**config.mk**
```make
export PLATFORM = asap7
export DESIGN_NAME = riscv_program_loader_flat
export DESIGN_NICKNAME = d
export VERILOG_FILES = /design/src/rtl/riscv_program_loader_if.sv /design/src/rtl/riscv_program_loader.sv /design/src/flat_wrapper.sv
export SDC_FILE = /design/constraint.sdc
export NUM_CORES = 1
export LEC_CHECK = 0
export ABC_CLOCK_PERIOD_IN_PS = 555
export BUFFER_PORTS_ARGS = -buffer_cell BUFx4_ASAP7_75t_R
export CORE_MARGIN = 2
export CORE_UTILIZATION = 35
export CORNER = TC
export CTS_CLUSTER_SIZE = 30
export DETAILED_ROUTE_END_ITERATION = 7
export HOLD_SLACK_MARGIN = 10.0
export PLACE_DENSITY = 0.63
export RECOVER_POWER = 50
export SLEW_MARGIN = 10
export SYNTH_ARGS = -nofsm -noshare
export SYNTH_HDL_FRONTEND = slang
export SYNTH_SLANG_ARGS = --single-unit
```
**constraint.sdc**
```tcl
# times in ps, capacitances in fF
create_clock -name clk -period 555 [get_ports clk]
set_clock_uncertainty 5 [all_clocks]
set_input_delay 83.25 -clock clk [delete_from_list [all_inputs] [get_ports clk]]
set_output_delay 83.25 -clock clk [all_outputs]
set_load 0.5 [all_outputs]
```
**src/rtl/riscv_program_loader_if.sv**
```systemverilog
// Instruction-memory write port used by the boot loader to fill program memory.
interface riscv_program_loader_if;
  logic        imem_we;
  logic [31:0] imem_addr;
  logic [31:0] imem_wdata;

  modport master (output imem_we, output imem_addr, output imem_wdata);
  modport slave  (input  imem_we, input  imem_addr, input  imem_wdata);
endinterface

```
**src/rtl/riscv_program_loader.sv**
```systemverilog
// Boot-time loader: writes a fixed 8-word RV32I test program (built from the
// operand/ALU-select inputs) into instruction memory, then raises a sticky done.
module riscv_program_loader #(
  parameter int         PROG_WORDS = 8,
  parameter logic [4:0] MEM_ADDR   = 5'd4
) (
  input  logic                    clk,
  input  logic                    rst,
  input  logic [11:0]             op1,
  input  logic [11:0]             op2,
  input  logic [2:0]              alu_op,
  riscv_program_loader_if.master  imem,
  output logic                    done
);

  localparam int IDX_W = $clog2(PROG_WORDS) + 1;

  typedef enum logic {LOAD, DONE} state_t;

  state_t           state;
  logic [IDX_W-1:0] index;
  logic             cap_vld;
  logic [11:0]      op1_q, op2_q;
  logic [2:0]       alu_op_q;
  logic [11:0]      op1_eff, op2_eff;
  logic [2:0]       alu_op_eff;

  function automatic logic [9:0] alu_funct(input logic [2:0] sel);
    case (sel)
      3'b000:  alu_funct = {7'h00, 3'b000};
      3'b001:  alu_funct = {7'h20, 3'b000};
      3'b010:  alu_funct = {7'h00, 3'b111};
      3'b011:  alu_funct = {7'h00, 3'b110};
      3'b100:  alu_funct = {7'h00, 3'b100};
      3'b101:  alu_funct = {7'h00, 3'b010};
      3'b110:  alu_funct = {7'h00, 3'b001};
      default: alu_funct = {7'h00, 3'b101};
    endcase
  endfunction

  function automatic logic [31:0] prog_word(input logic [2:0]  idx,
                                            input logic [11:0] a,
                                            input logic [11:0] b,
                                            input logic [2:0]  sel);
    logic [9:0] f;
    f = alu_funct(sel);
    case (idx)
      3'd0:    prog_word = {a, 5'd0, 3'b000, 5'd9, 7'h13};
      3'd1:    prog_word = {b, 5'd0, 3'b000, 5'd10, 7'h13};
      3'd2:    prog_word = {f[9:3], 5'd10, 5'd9, f[2:0], 5'd11, 7'h33};
      3'd3:    prog_word = {7'd0, 5'd11, 5'd0, 3'b010, MEM_ADDR, 7'h23};
      3'd4:    prog_word = {7'd0, MEM_ADDR, 5'd0, 3'b010, 5'd12, 7'h03};
      3'd5,
      3'd6:    prog_word = 32'h0000_0013;
      default: prog_word = 32'h0000_006F;
    endcase
  endfunction

  // Word 0 is emitted on the same edge that captures the operands, so the
  // live inputs are used until the capture flag is set.
  always_comb begin
    op1_eff    = cap_vld ? op1_q    : op1;
    op2_eff    = cap_vld ? op2_q    : op2;
    alu_op_eff = cap_vld ? alu_op_q : alu_op;
  end

  always_ff @(posedge clk) begin
    if (!cap_vld) begin
      op1_q    <= op1;
      op2_q    <= op2;
      alu_op_q <= alu_op;
    end
  end

  always_ff @(posedge clk or negedge rst) begin
    if (!rst) begin
      state           <= LOAD;
      index           <= '0;
      cap_vld         <= 1'b0;
      imem.imem_we    <= 1'b0;
      imem.imem_addr  <= '0;
      imem.imem_wdata <= '0;
      done            <= 1'b0;
    end else begin
      cap_vld <= 1'b1;
      case (state)
        LOAD: begin
          if (index == IDX_W'(PROG_WORDS)) begin
            imem.imem_we <= 1'b0;
            done         <= 1'b1;
            state        <= DONE;
          end else begin
            imem.imem_we    <= 1'b1;
            imem.imem_addr  <= {{(30-IDX_W){1'b0}}, index, 2'b00};
            imem.imem_wdata <= prog_word(index[2:0], op1_eff, op2_eff, alu_op_eff);
            index           <= index + 1'b1;
          end
        end
        default: begin
          imem.imem_we <= 1'b0;
          done         <= 1'b1;
        end
      endcase
    end
  end

endmodule

```
**src/flat_wrapper.sv**
```systemverilog
// flat-port wrapper written by rule: the top's interface ports become plain ports
module riscv_program_loader_flat 
#(
  parameter int         PROG_WORDS = 8,
  parameter logic [4:0] MEM_ADDR   = 5'd4
)
  (clk, rst, op1, op2, alu_op, done, imem_imem_we, imem_imem_addr, imem_imem_wdata);
  riscv_program_loader_if imem_i ();
  input  logic clk;
  input  logic rst;
  input  logic [11:0] op1;
  input  logic [11:0] op2;
  input  logic [2:0] alu_op;
  output logic done;
  output wire logic [$bits(imem_i.imem_we)-1:0] imem_imem_we;
  output wire logic [$bits(imem_i.imem_addr)-1:0] imem_imem_addr;
  output wire logic [$bits(imem_i.imem_wdata)-1:0] imem_imem_wdata;
  assign imem_imem_we = imem_i.imem_we;
  assign imem_imem_addr = imem_i.imem_addr;
  assign imem_imem_wdata = imem_i.imem_wdata;
  riscv_program_loader #(.PROG_WORDS(PROG_WORDS), .MEM_ADDR(MEM_ADDR)) u_core (.clk(clk), .rst(rst), .op1(op1), .op2(op2), .alu_op(alu_op), .imem(imem_i), .done(done));
endmodule
```
---- Word-level counts from Yosys, hierarchy flattened ----
Index checks and enable logic that the tools add are counted.
operators by class
  muxes and demuxes ....................... 11
  add/sub/neg operators ................... 1
  eq/ne operators ......................... 13
  reduce and logical (&&, ||, !) cells .... 5
  bitwise logic cells ..................... 2
operators with widths
  kind                                            number
  case mux 32 bit (6 select lines)                1
  case mux 9 bit (7 select lines)                 1
  two-way mux 12 bit                              2
  == test 3 bit (second input constant)           6
  == test 3 x 2 -> 1 bit (second input constant)  4
  == test 3 x 1 -> 1 bit (second input constant)  2
  zero test 3 bit                                 2
  two-way mux 1 bit                               6
  adder 4 x 1 -> 4 bit (second input constant)    1
  == test 4 bit (second input constant)           1
  two-way mux 3 bit                               1
  inverter 1 bit                                  2
  AND reduction 2 bit                             1
  nonzero test 2 bit                              1
  OR reduction 2 bit                              1
word-level totals
  input port bits ......................... 29
  output and inout port bits .............. 66
  logic and storage cells ................. 42
  flip-flop bits (word level) ............. 71

---- Depth between registers and ports, before layout ----
Gate-level depths: netlist of run 1.
  depth after elaboration ................. 4
  mapped depth ............................ 7
  gate-level depth less buffers ........... 6

---- Worst setup path before layout of run 1 ----
No wires, ideal clock.
  path type ............................... register to register
  start ................................... register u_core.index[1]
  end ..................................... register u_core.imem.imem_wdata[26] (netlist name)
  clock period less this slack ............ 261.8 ps
  data required time ...................... 531.2 ps
  arrival time ............................ 238.0 ps
  library setup time ...................... 18.8 ps
  buffers on the path ..................... 2
  cell stages (with the launch flop) ...... 8
  path slack .............................. 293.2 ps
  cells stage by stage .................... DFFASRHQNx1 -> BUFx6f -> AND3x4 -> INVx2 -> OAI21x1 -> BUFx6f -> AO221x1 -> OA21x2
between the ends
  cells in the longest elaborated chain, start to end .. 3
  elaborated cells on any way between the ends .. 12
  those cells by class .................... eq/ne (7); mux (1); bitwise (1); reduce/logical (3)
RTL lines
  element                                                                         RTL line                                                RTL
  from (decl)                                                                     riscv_program_loader.sv:21                              logic [IDX_W-1:0] index;
  from (signal assigned)                                                          riscv_program_loader.sv:96                              index <= index + 1'b1;
  == test 3 bit / == test 4 bit (equally long branches)                           riscv_program_loader.sv:47, riscv_program_loader.sv:88
  OR reduction 2 bit / inverter 1 bit (equally long branches)                     -
  case mux 32 bit (6 select lines) / AND reduction 2 bit (equally long branches)  -
Several ways; a longest one is shown, not always the timed one.
A chain may end at the register's enable or synchronous reset.

---- Final worst setup path of run 1 ----
  start ................................... register u_core.cap_vld
  end ..................................... register u_core.imem.imem_wdata[13] (netlist name)
between the ends
  cells in the longest elaborated chain, start to end .. 4
  elaborated cells on any way between the ends .. 10
  those cells by class .................... eq/ne (6); mux (3); reduce/logical (1)
RTL lines
  element                                      RTL line                    RTL
  from (decl)                                  riscv_program_loader.sv:22  logic cap_vld;
  from (signal assigned)                       riscv_program_loader.sv:79  cap_vld <= 1'b0;
  from (signal assigned)                       riscv_program_loader.sv:85  cap_vld <= 1'b1;
  two-way mux 3 bit (*)                        riscv_program_loader.sv:64  alu_op_eff = cap_vld ? alu_op_q : alu_op;
  named net u_core.alu_op_eff[1]               riscv_program_loader.sv:26  logic [2:0] alu_op_eff;
  == test 3 bit, or another cell as far along  riscv_program_loader.sv:29  case (sel)
  case mux 9 bit (7 select lines) (*)          riscv_program_loader.sv:29
  case mux 32 bit (6 select lines) (*)         riscv_program_loader.sv:47  case (idx)
Mark *: on every way through the listed nets, which the timed path passes. The rest lies on a longest branch.

==> impl_results.md, run 1 <==
- Outcome: completed
- Largest net degree at the start of global routing: 37
- Post-route core utilization: ~44%
- Cell Int Power: around 200 µW
- Pwr dens: 4950 nW/µm²
- R2r endpoint: u_core.imem.imem_wdata[13]
- H-tree Lvls: 3
- Die Ht: around 15 µm
- Mapped Area: 42.8 µm²
- Initial Utilization: 36.2%
- Max stage delay on crit path: 89 ps
- Yosys top cell by area: DFFASRHQNx1
- Drt initial violations: 73
- RSZ-0062 raised after global routing: no
- CTS tree: done
- Seq/Total Area, Yosys: between 50% and 60%
- Synth cell types: 37
- Cell family with most CP delay: buffers and inverters
- Total power draw: between 200 and 300 µW
- Worst-path cell chain: BUFx2, INVx2, OR2x2, OAI21x1, INVx1, AND3x1, OA31x2
- Async set or reset register ratio after synthesis: 57.1%
- Setup bufs post-CTS: 0
- Fmax: 2710 MHz
- Comb pwr share: 9.7%
- Fin nets: between 400 and 500
- Clock-pin slew on the worst setup and hold paths: 20 ps
- Total wire length: 899 µm
- Clk buf depth: 2
- Yosys top cell area share: 31.9%
- Final HPWL DP: approximately 690 µm
- Vias: 2734
- Reg2reg start: u_core.cap_vld
- Syn avg cell area: 0.142 µm²
- R2r setup slk: 185 ps
- CTS sink count: 63
- Die Wd: 15.1 µm
- Crit path kind: register to register
- CTS resizes: 0
- Placement Setup Slack: 211 ps
- Worst-skew pair later-pin latency: 61 ps
- Syn Inst Count: around 300
- # DRC: 0
- Share of cells above drive strength 1: a little under two fifths
- Worst-margin pin slew: roughly 170 ps
- IO Count: 95
- CP max FO: 35
- Final setup violation count: 0
- # placed instances: 461
- Hold/Removal Path Class: primary input to register
- First-pass GRT wire length: 1390 µm
- M4 usage in global routing: approximately 2.4%
- Slew margin rel.: a little under half
- Vias in the first global route: 2631
- Antenna Nets Post-Route: 0
- CP endpoint kind: register
- Fin Setup TNS: 0 ps
- Critical path buffer and inverter count: 3
- Hold Startpoint: op1[0]
- CTS Hold Bufs: 0
- CTS root buf: BUFx4
- GPL Wtd Cong: 0.518
- P_leak: about 45 nW
- M3 GRT Util: 9.04%
- Hold Fails Final Rpt: 0
- Yosys reg bits: between 60 and 70
- Clk pwr share: 46.9%
- Total track usage: 4.83%
- R2R depth: 7
- Tmin final: ~370 ps
- Worst ir drop on vdd: 2.03 mV
- Num CTS Buffers: 9
- Core region area: about 120 µm²
- Final non-filler cell total: 477
- Global route total overflow: 0
- Sw Pwr: 62.0 µW
- Sequential share of power: 43.4%
- Synth top area cells: DFFASRHQNx1 32%, DFFHQNx1 18%, OA21x2 7.9%
- FP Rows: 40
- Tcrit/Tclk final: 66.6%
- Max-slew violations: 0
- Area delta synth->final: 22.3%
- Sw Share: 23.9%
- Crit-path slowest cell: INVx2
- CP required: about 600 ps
- Max Cap Viol: 0
- Port bufs: slightly above 60
- Full die area: 227 µm²
- Setup WS post-layout: 185 ps
- M2 Track Usage GR: 10.1%
- Wire per inst: approximately 1.9 µm
- Drt pass-1 iters: 4
- Worst Hold Depth: 2
- YS warnings: 1
- Vias per cell: 5.73
- ANT cells: 0
- Worst Setup Start Kind: register
- Most used DFF post-synth: DFFASRHQNx1
- Hold Path Sink: u_core.op1_q[0]
- Grt peak-use layer: M2
- Crit path arrival time: around 410 ps
==> through the flow <==
stage / hold WS [ps] / instance area, µm²
4_1_cts: 31.6 / 52.4
2_1_floorplan: 48.7 / 45.8
5_1_grt: 43.5 / 52.4
3_5_place_dp: 51.3 / 50.2
3_3_place_gp: 50.7 / 50.2
6_report: 46.6 / 52.4
==> routing by layer <==
| metal | part of all wire, % | wire (µm) |
|---|---|---|
| M3 | 45 | 404 |
| M2 | 39 | 347 |
| M7 | 0 | 0 |
| M6 | 0 | 0 |
| M4 | 9.8 | 88 |
| M5 | 6.6 | 59 |
==> cells in the final DEF (no fill, tap or decap), types with 5 or more instances in the layout <==
cell         count
BUFx4           70
INVx1           41
TIEHIx1         37
DFFASRHQNx1     36
OA21x2          33
TIELOx1         32
NAND2x1         29
DFFHQNx1        27
AO21x1          17
NOR2x1          10
AND2x2           7
AO221x2          5
AO32x1           5
BUFx2            5
==> synth_stat cells (5+ instances only) <==
master / number
AO21x1: 17
BUFx2: 41
AND2x2: 7
OA21x2: 33
NOR2x1: 10
NAND2x1: 29
INVx1: 41
AO221x2: 5
DFFHQNx1: 27
AO32x1: 5
BUFx6f: 5
DFFASRHQNx1: 36
==> power by group through the flow <==
stage | Combinational, mW | Sequential [mW] | Clock (mW)
after floorplan | 0.0209 | 0.116 | 0
after global placement | 0.0247 | 0.116 | 0
after detailed placement | 0.0249 | 0.116 | 0
after CTS | 0.0250 | 0.113 | 0.123
after global routing | 0.0269 | 0.113 | 0.128
final | 0.0251 | 0.113 | 0.122
==> worst max path at each step <==
stage,start,endpoint,cells past startpoint
final,u_core.cap_vld,u_core.imem.imem_wdata[13],7
after global routing,u_core.cap_vld,u_core.imem.imem_wdata[13],7
after detailed placement,u_core.index[2],u_core.imem.imem_wdata[25],6
after CTS,u_core.index[2],u_core.imem.imem_wdata[24],6
after floorplan,u_core.index[1],u_core.imem.imem_wdata[26],7
after global placement,u_core.index[0],u_core.imem.imem_wdata[24],6
==> registers in the layout, indices dropped and copies added (netlist names) <==
signal,flops
u_core.done,1
u_core.op1_q,12
u_core.imem.imem_addr,4
u_core.cap_vld,1
u_core.state,1
u_core.index,4
u_core.op2_q,12
u_core.alu_op_q,3
u_core.imem.imem_we,1
u_core.imem.imem_wdata,24
==> cell families after synthesis <==
kind of cell	share of synthesized area (%)
buffers and inverters	14.9
AOI/OAI and AO/OA	20.0
DFF	50.2
and+or+nand+nor	12.9
xor gates and xnor gates	1.50
other	0.204
adders and majority gates	0.306
==> layout make-up <==
type	instances	area (µm²)
clock buffer	16	2.19
fill	654	66.0
inverter	44	2.01
multi-input combinational	141	14.9
sequential	63	21.5
tap	80	2.33
tie	69	3.02
timing repair buffer	64	6.46
Power figures use the tool's default switching activity.
==> run 2, diff against run 1 <==
- ABC_CLOCK_PERIOD_IN_PS: 555 -> 299
- PLACE_DENSITY: 0.63 -> 0.65
- clock period: 555 -> 299 ps (I/O delays scaled with it)
==> run 2 against run 1 <==
- first-iteration DRC count grew 11%
- final area grew 4.3%
- core utilization grew 1.9 points
- non-clock buffer count grew 32
- global-route usage grew 0.18 points
- sequential cell count is the same
- clock-buffer cell count shrank 1
- routed wire length grew 3.8%
- critical path depth shrank 2
- largest power group is now registers
- highest routed layer unchanged
==> impl_results.md, run 2 (synthesis results as in run 1) <==
- Max Cap Viol: 0 (unchanged)
- Hold Fails Final Rpt: 0 (unchanged)
- Final non-filler cell total: 509 (+6.7%)
- Top reg by flops: u_core.imem.imem_wdata
- Drt pass-1 iters: 3 (-1)
- Fin Setup TNS: 0 ps (unchanged)
- Initial Utilization: 36.2% (unchanged)
- CP required: 338 ps (-257 ps)
- Area delta synth->final: 27.5%
- Outcome: completed
- Total track usage: 5.01% (+0.18 points)
- Slew margin rel.: 63.8% (+18 points)
- Pwr dens: 8530 nW/µm² (+72%)
- CTS root buf: BUFx4
- Vias in the first global route: 2746 (+4.4%)
- Largest net degree at the start of global routing: 27 (-27%)
- CP max FO: 11 (-69%)
- Worst Setup Start Kind: register
- Largest register FFs: 24 (unchanged)
- CP endpoint kind: register
- P_leak: 47.6 nW (+5.7%)
- Worst Hold Depth: 3 (+1)
- Fin nets: 453 (+7.6%)
- First-pass GRT wire length: 1460 µm (+4.9%)
- # DRC: 0 (unchanged)
- Worst-margin pin slew: 116 ps (-57.2 ps)
- Placed cell areas: 50.9 µm² (+1.3%)
- Hold Startpoint: op1[0]
- CP Launch Point: u_core.index[0]
- Setup bufs post-CTS: 0 (unchanged)
- Vias: 2925 (+7.0%)
- GPL Wtd Cong: 0.559 (+7.9%)
- Vias per cell: 5.75 (+0.26%)
- ANT cells: 0 (unchanged)
- Reg2reg start: u_core.index[0]
- Clock-pin slew on the worst setup and hold paths: 22 ps (+3 ps)
- Core region area: 118 µm² (unchanged)
- Final HPWL DP: 726 µm (+5.7%)
- Drt initial violations: 81 (+11%)
- Hold Path Sink: u_core.op1_q[0]
- Crit path arrival time: 323 ps (-86 ps)
- Final setup violation count: 0 (unchanged)
- Antenna Nets Post-Route: 0 (unchanged)
- RSZ-0062 raised after global routing: no
- CTS tree: done
- Worst-skew pair later-pin latency: 62 ps (about the same)
- Full die area: 227 µm² (unchanged)
- FP Rows: 40 (unchanged)
- Share of cells above drive strength 1: 42.0% (+4.7 points)
- Tmin final: 284 ps (-85.1 ps)
- CTS sink count: 63 (unchanged)
- Max-slew violations: 0 (unchanged)
- Final Instance Area: 54.6 µm² (+4.3%)
- Crit path kind: register to register
- Most common cell after layout, fill and taps aside: BUFx4
- Most frequent cells in the layout: 70 x BUFx4, 41 x INVx1, 37 x TIEHIx1
- Post-route core utilization: 46.1% (+1.9 points)
- R2r endpoint: u_core.imem.imem_wdata[30]
- Largest regs: u_core.imem.imem_wdata (24), u_core.op1_q (12), u_core.op2_q (12)
- Global route total overflow: 0 (unchanged)
- Port bufs: 62 (unchanged)
- IO Count: 95 (unchanged)
- Total power draw: 466 µW (+80%)
- Total wire length: 933 µm (+3.8%)
- H-tree Lvls: 3 (unchanged)
- Tcrit/Tclk final: 95.1% (+29 points)
- Num CTS Buffers: 9 (unchanged)
- R2R depth: 5 (-2)
- Worst ir drop on vdd: 2.85 mV (+41%)
- Clk buf depth: 2 (unchanged)
- Hold/Removal Path Class: primary input to register
- R2r setup slk: 15 ps (-171 ps)
- Die Ht: 15.1 µm (unchanged)
- Fmax: 3520 MHz (+30%)
- # placed instances: 468 (+1.5%)
- Wire per inst: 1.83 µm (-2.7%)
- Die Wd: 15.1 µm (unchanged)
## run 2: changes by cell type in the layout (fill, tap and decap cells not counted)
cell    before  now
INVx3        0    1
BUFx2        5   31
BUFx6f       0    1
BUFx3        1    5
BUFx10       3    4
BUFx24       1    0
## run 2: final cells by class
| cell class | instances | area (µm²) |
|---|---|---|
| tie | 69 | 3.02 |
| clock buffer | 15 | 1.88 |
| clock inverter | 1 | 0.0729 |
| multi-input combinational | 141 | 14.9 |
| tap | 80 | 2.33 |
| timing repair buffer | 96 | 8.92 |
| sequential | 63 | 21.5 |
| inverter | 44 | 2.01 |
| fill | 636 | 63.8 |
## run 2: critical path: stages (launching register included)
cell         delay (ps)
DFFASRHQNx1          64
BUFx2                39
INVx1                27
AND3x1               59
AO32x1               42
OA31x2               29
## run 2: worst max path at each step
stage,end,slack [ps],depth (start not counted)
6_report,u_core.imem.imem_wdata[30],15,5
5_1_grt,u_core.imem.imem_wdata[30],7,5
4_1_cts,u_core.imem.imem_wdata[25],22,6
3_5_place_dp,u_core.imem.imem_wdata[25],25,6
2_1_floorplan,u_core.imem.imem_wdata[26],37,7
3_3_place_gp,u_core.imem.imem_wdata[31],29,6
## run 2: power breakdown
group	internal [mW]	leakage (nW)	switching, mW
sequential	0.205	11.9	0.00445
combinational	0.0273	33.2	0.0257
clock	0.117	2.52	0.0861
total	0.349	47.6	0.116
## run 2: timing repair
| item | 4_1_cts | 5_1_grt |
|---|---|---|
| hold buffers | 22 | 3 |
| resized for setup | 0 | 0 |
| endpoints found under the hold margin | 55 | 3 |
## run 2: routing by layer
metal / global-route usage, % / wire [µm] / vias to the layer above
M1: - / - / 1109
M2: 10.5 / 349 / 1565
M5: 2.40 / 62 / 0
M7: 0 / 0 / -
M4: 2.19 / 94 / 65
M3: 9.52 / 426 / 186
M6: 0 / 0 / 0
## run 2: per-stage QoR
| step | worst slack, ps | hold slack, ps |
|---|---|---|
| 4_1_cts | 22.3 | 10.1 |
| 3_3_place_gp | 28.7 | 51.6 |
| 5_1_grt | 7.24 | 22.1 |
| 2_1_floorplan | 37.2 | 18.7 |
| 6_report | 14.6 | 24.5 |
| 3_5_place_dp | 25.2 | 50.8 |
==> run 3, diff against run 2 <==
- ABC_CLOCK_PERIOD_IN_PS: 299 -> 340
- PLACE_DENSITY: 0.65 -> 0.63
- clock period: 299 -> 340 ps (I/O delays scaled with it)
==> run 3 against run 2 <==
- routed wire length decreased by 3.5%
- core utilization decreased by 1.4 points
- critical path type unchanged
- highest routed layer unchanged
- first-iteration DRC count decreased by 46%
==> impl_results.md, run 3 (synthesis results as in run 1) <==
- M4 WL: 87 µm (-7.4%)
- Core region area: 118 µm² (unchanged)
- Antenna Nets Post-Route: 0 (unchanged)
- # DRC: 0 (unchanged)
- Worst ir drop on vdd: 3.01 mV (+5.6%)
- DR WL M3: 427 µm (+0.23%)
- Fin Setup TNS: 0 ps (unchanged)
- Fin nets: 427 (-5.7%)
- GPL Wtd Cong: 0.524 (-6.4%)
- Final non-filler cell total: 483 (-5.1%)
- Die Ht: 15.1 µm (unchanged)
- Most common cell after layout, fill and taps aside: BUFx4
- Pwr dens: 8120 nW/µm² (-4.7%)
- Critical path buffer and inverter count: 2 (unchanged)
- Clock-pin slew on the worst setup and hold paths: 22 ps (about the same)
- CTS sink count: 63 (unchanged)
- RSZ-0062 raised after global routing: no
- Initial Utilization: 36.2% (unchanged)
- Largest register FFs: 24 (unchanged)
- Num CTS Buffers: 9 (unchanged)
- Vias: 2722 (-6.9%)
- CTS resizes: 0 (unchanged)
- IO Count: 95 (unchanged)
- Cell family with most CP delay: buffers and inverters
- R2r setup slk: 44 ps (+30 ps)
- Global route total overflow: 0 (unchanged)
- Total track usage: 4.87% (-0.14 points)
- Setup bufs post-CTS: 0 (unchanged)
- Crit path kind: register to register
- Placement Setup Slack: 65.7 ps (+40.5 ps)
- H-tree Lvls: 3 (unchanged)
- Crit path arrival time: 334 ps (+11 ps)
- Setup WS post-layout: 44.4 ps (+29.8 ps)
- Final HPWL DP: 712 µm (-1.9%)
- Die Wd: 15.1 µm (unchanged)
- Max-slew violations: 0 (unchanged)
- Vias per cell: 5.64 (-1.9%)
- Max stage delay on crit path: 62 ps (-2 ps)
- CTS tree: done
- Max Cap Viol: 0 (unchanged)
- Full die area: 227 µm² (unchanged)
- Largest regs: u_core.imem.imem_wdata (24), u_core.op1_q (12), u_core.op2_q (12)
- # placed instances: 466 (-0.43%)
- Crit-path slowest cell: DFFASRHQNx1
- Worst-margin pin slew: 167 ps (+51.3 ps)
- Sw Share: 23.6% (-1.4 points)
- Multi-input logic area: 14.9 µm² (unchanged)
- Vias in the first global route: 2609 (-5.0%)
- Most frequent cells in the layout: 70 x BUFx4, 42 x INVx1, 37 x TIEHIx1
- Cell Int Power: 329 µW (-5.8%)
- Drt initial violations: 44 (-46%)
- Tmin final: 296 ps (+11.2 ps)
- Outcome: completed
- Top reg by flops: u_core.imem.imem_wdata
- Clk pwr share: 47.6% (+3.9 points)
- Share of cells above drive strength 1: 38.0% (-4.0 points)
- Placed cell areas: 50.7 µm² (-0.46%)
- Tcrit/Tclk final: 86.9% (-8.2 points)
- Fill cells: 613 (-3.6%)
- Fmax: 3380 MHz (-3.8%)
- Sw Pwr: 101 µW (-13%)
- Register area: 21.5 µm² (unchanged)
- Clk buf depth: 2 (unchanged)
- CP endpoint kind: register
- CTS root buf: BUFx4
- P_leak: 46.1 nW (-3.1%)
- Largest net degree at the start of global routing: 37 (+37%)
- Comb pwr share: 9.6% (-1.8 points)
- Drt pass-1 iters: 2 (-1)
- Area delta synth->final: 23.7%
- Worst-skew pair later-pin latency: 62 ps (about the same)
- Sequential share of power: 42.7% (-2.2 points)
- CP max FO: 24 (+13)
- Worst Setup Start Kind: register
- Total wire length: 900 µm (-3.5%)
- Final Instance Area: 53.0 µm² (-3.0%)
- Port bufs: 62 (unchanged)
- ANT cells: 0 (unchanged)
- Final setup violation count: 0 (unchanged)
- Slew margin rel.: 47.7% (-16 points)
- Hold/Removal Path Class: primary input to register
- Most used cell, CP: OA21x2
- Worst-path cell chain: INVx1, BUFx3, OA21x2, AO221x1, OA21x2
- Hold Fails Final Rpt: 0 (unchanged)
- FP Rows: 40 (unchanged)
- Routed M2 length: 337 µm (-3.4%)
- First-pass GRT wire length: 1410 µm (-3.5%)
- CP required: 378 ps (+41 ps)
- Wire per inst: 1.86 µm (+1.7%)
run 3: changes by cell type in the layout (fill, tap and decap cells not counted):
cell    change
BUFx6f      -1
BUFx2      -25
BUFx8       +1
BUFx10      -1
BUFx24      +1
INVx1       +1
INVx2       -1
INVx3       -1
run 3: path summary, 6_finish.rpt:
path / startpoint / end / cells after the start
hold reg to reg: u_core.imem.imem_wdata[1] / u_core.imem.imem_wdata[1] / 1
setup / recovery: u_core.cap_vld / u_core.imem.imem_wdata[27] / 5
max in group asynchronous: rst / u_core.imem.imem_wdata[18] / 2
min in group asynchronous: rst / u_core.imem.imem_wdata[27] / 2
setup reg to reg: u_core.cap_vld / u_core.imem.imem_wdata[27] / 5
hold / removal: op1[0] / u_core.op1_q[0] / 2
run 3: what timing repair did:
action,CTS,global route
hold buffers,1,0
setup endpoints to repair,0,0
endpoints found under the hold margin,36,0
run 3: final cells by class:
class	instances	area share, %
sequential	63	40.6
multi-input combinational	141	28.0
timing repair buffer	70	13.1
tie	69	5.70
tap	80	4.40
clock buffer	16	4.32
inverter	44	3.77
run 3: power by group through the flow:
stage / registers (mW) / logic (mW) / clock network, mW
finish: 0.184 / 0.0415 / 0.205
global route: 0.184 / 0.0446 / 0.215
CTS: 0.184 / 0.0413 / 0.208
detailed placement: 0.190 / 0.0409 / 0
global placement: 0.189 / 0.0408 / 0
floorplan: 0.189 / 0.0342 / 0
run 3: metrics by stage:
| stage | hold slack (ps) | util [%] | power, mW |
|---|---|---|---|
| 2_1_floorplan | 24.8 | - | 0.223 |
| 3_3_place_gp | 51.7 | 42.8 | 0.230 |
| 3_5_place_dp | 50.5 | 42.8 | 0.231 |
| 4_1_cts | 12.4 | 44.8 | 0.433 |
| 5_1_grt | 10.4 | 44.7 | 0.443 |
| 6_report | 13.6 | 44.7 | 0.430 |
run 3: routing by layer:
| metal | global-route usage [%] | vias to the layer above | share of wire (%) |
|---|---|---|---|
| M5 | 2.01 | 0 | 5.3 |
| M1 | - | 1057 | - |
| M3 | 9.40 | 170 | 47 |
| M2 | 10.0 | 1432 | 37 |
| M7 | 0 | - | 0 |
| M6 | 0 | 0 | 0 |
| M4 | 2.50 | 63 | 9.7 |
run 3: worst register-to-register path: cells and delay by family (launching register included):
family                 cells  stage delay [ps]
AOI/OAI and AO/OA          3               96
buffers and inverters      2              114
DFF                        1               62
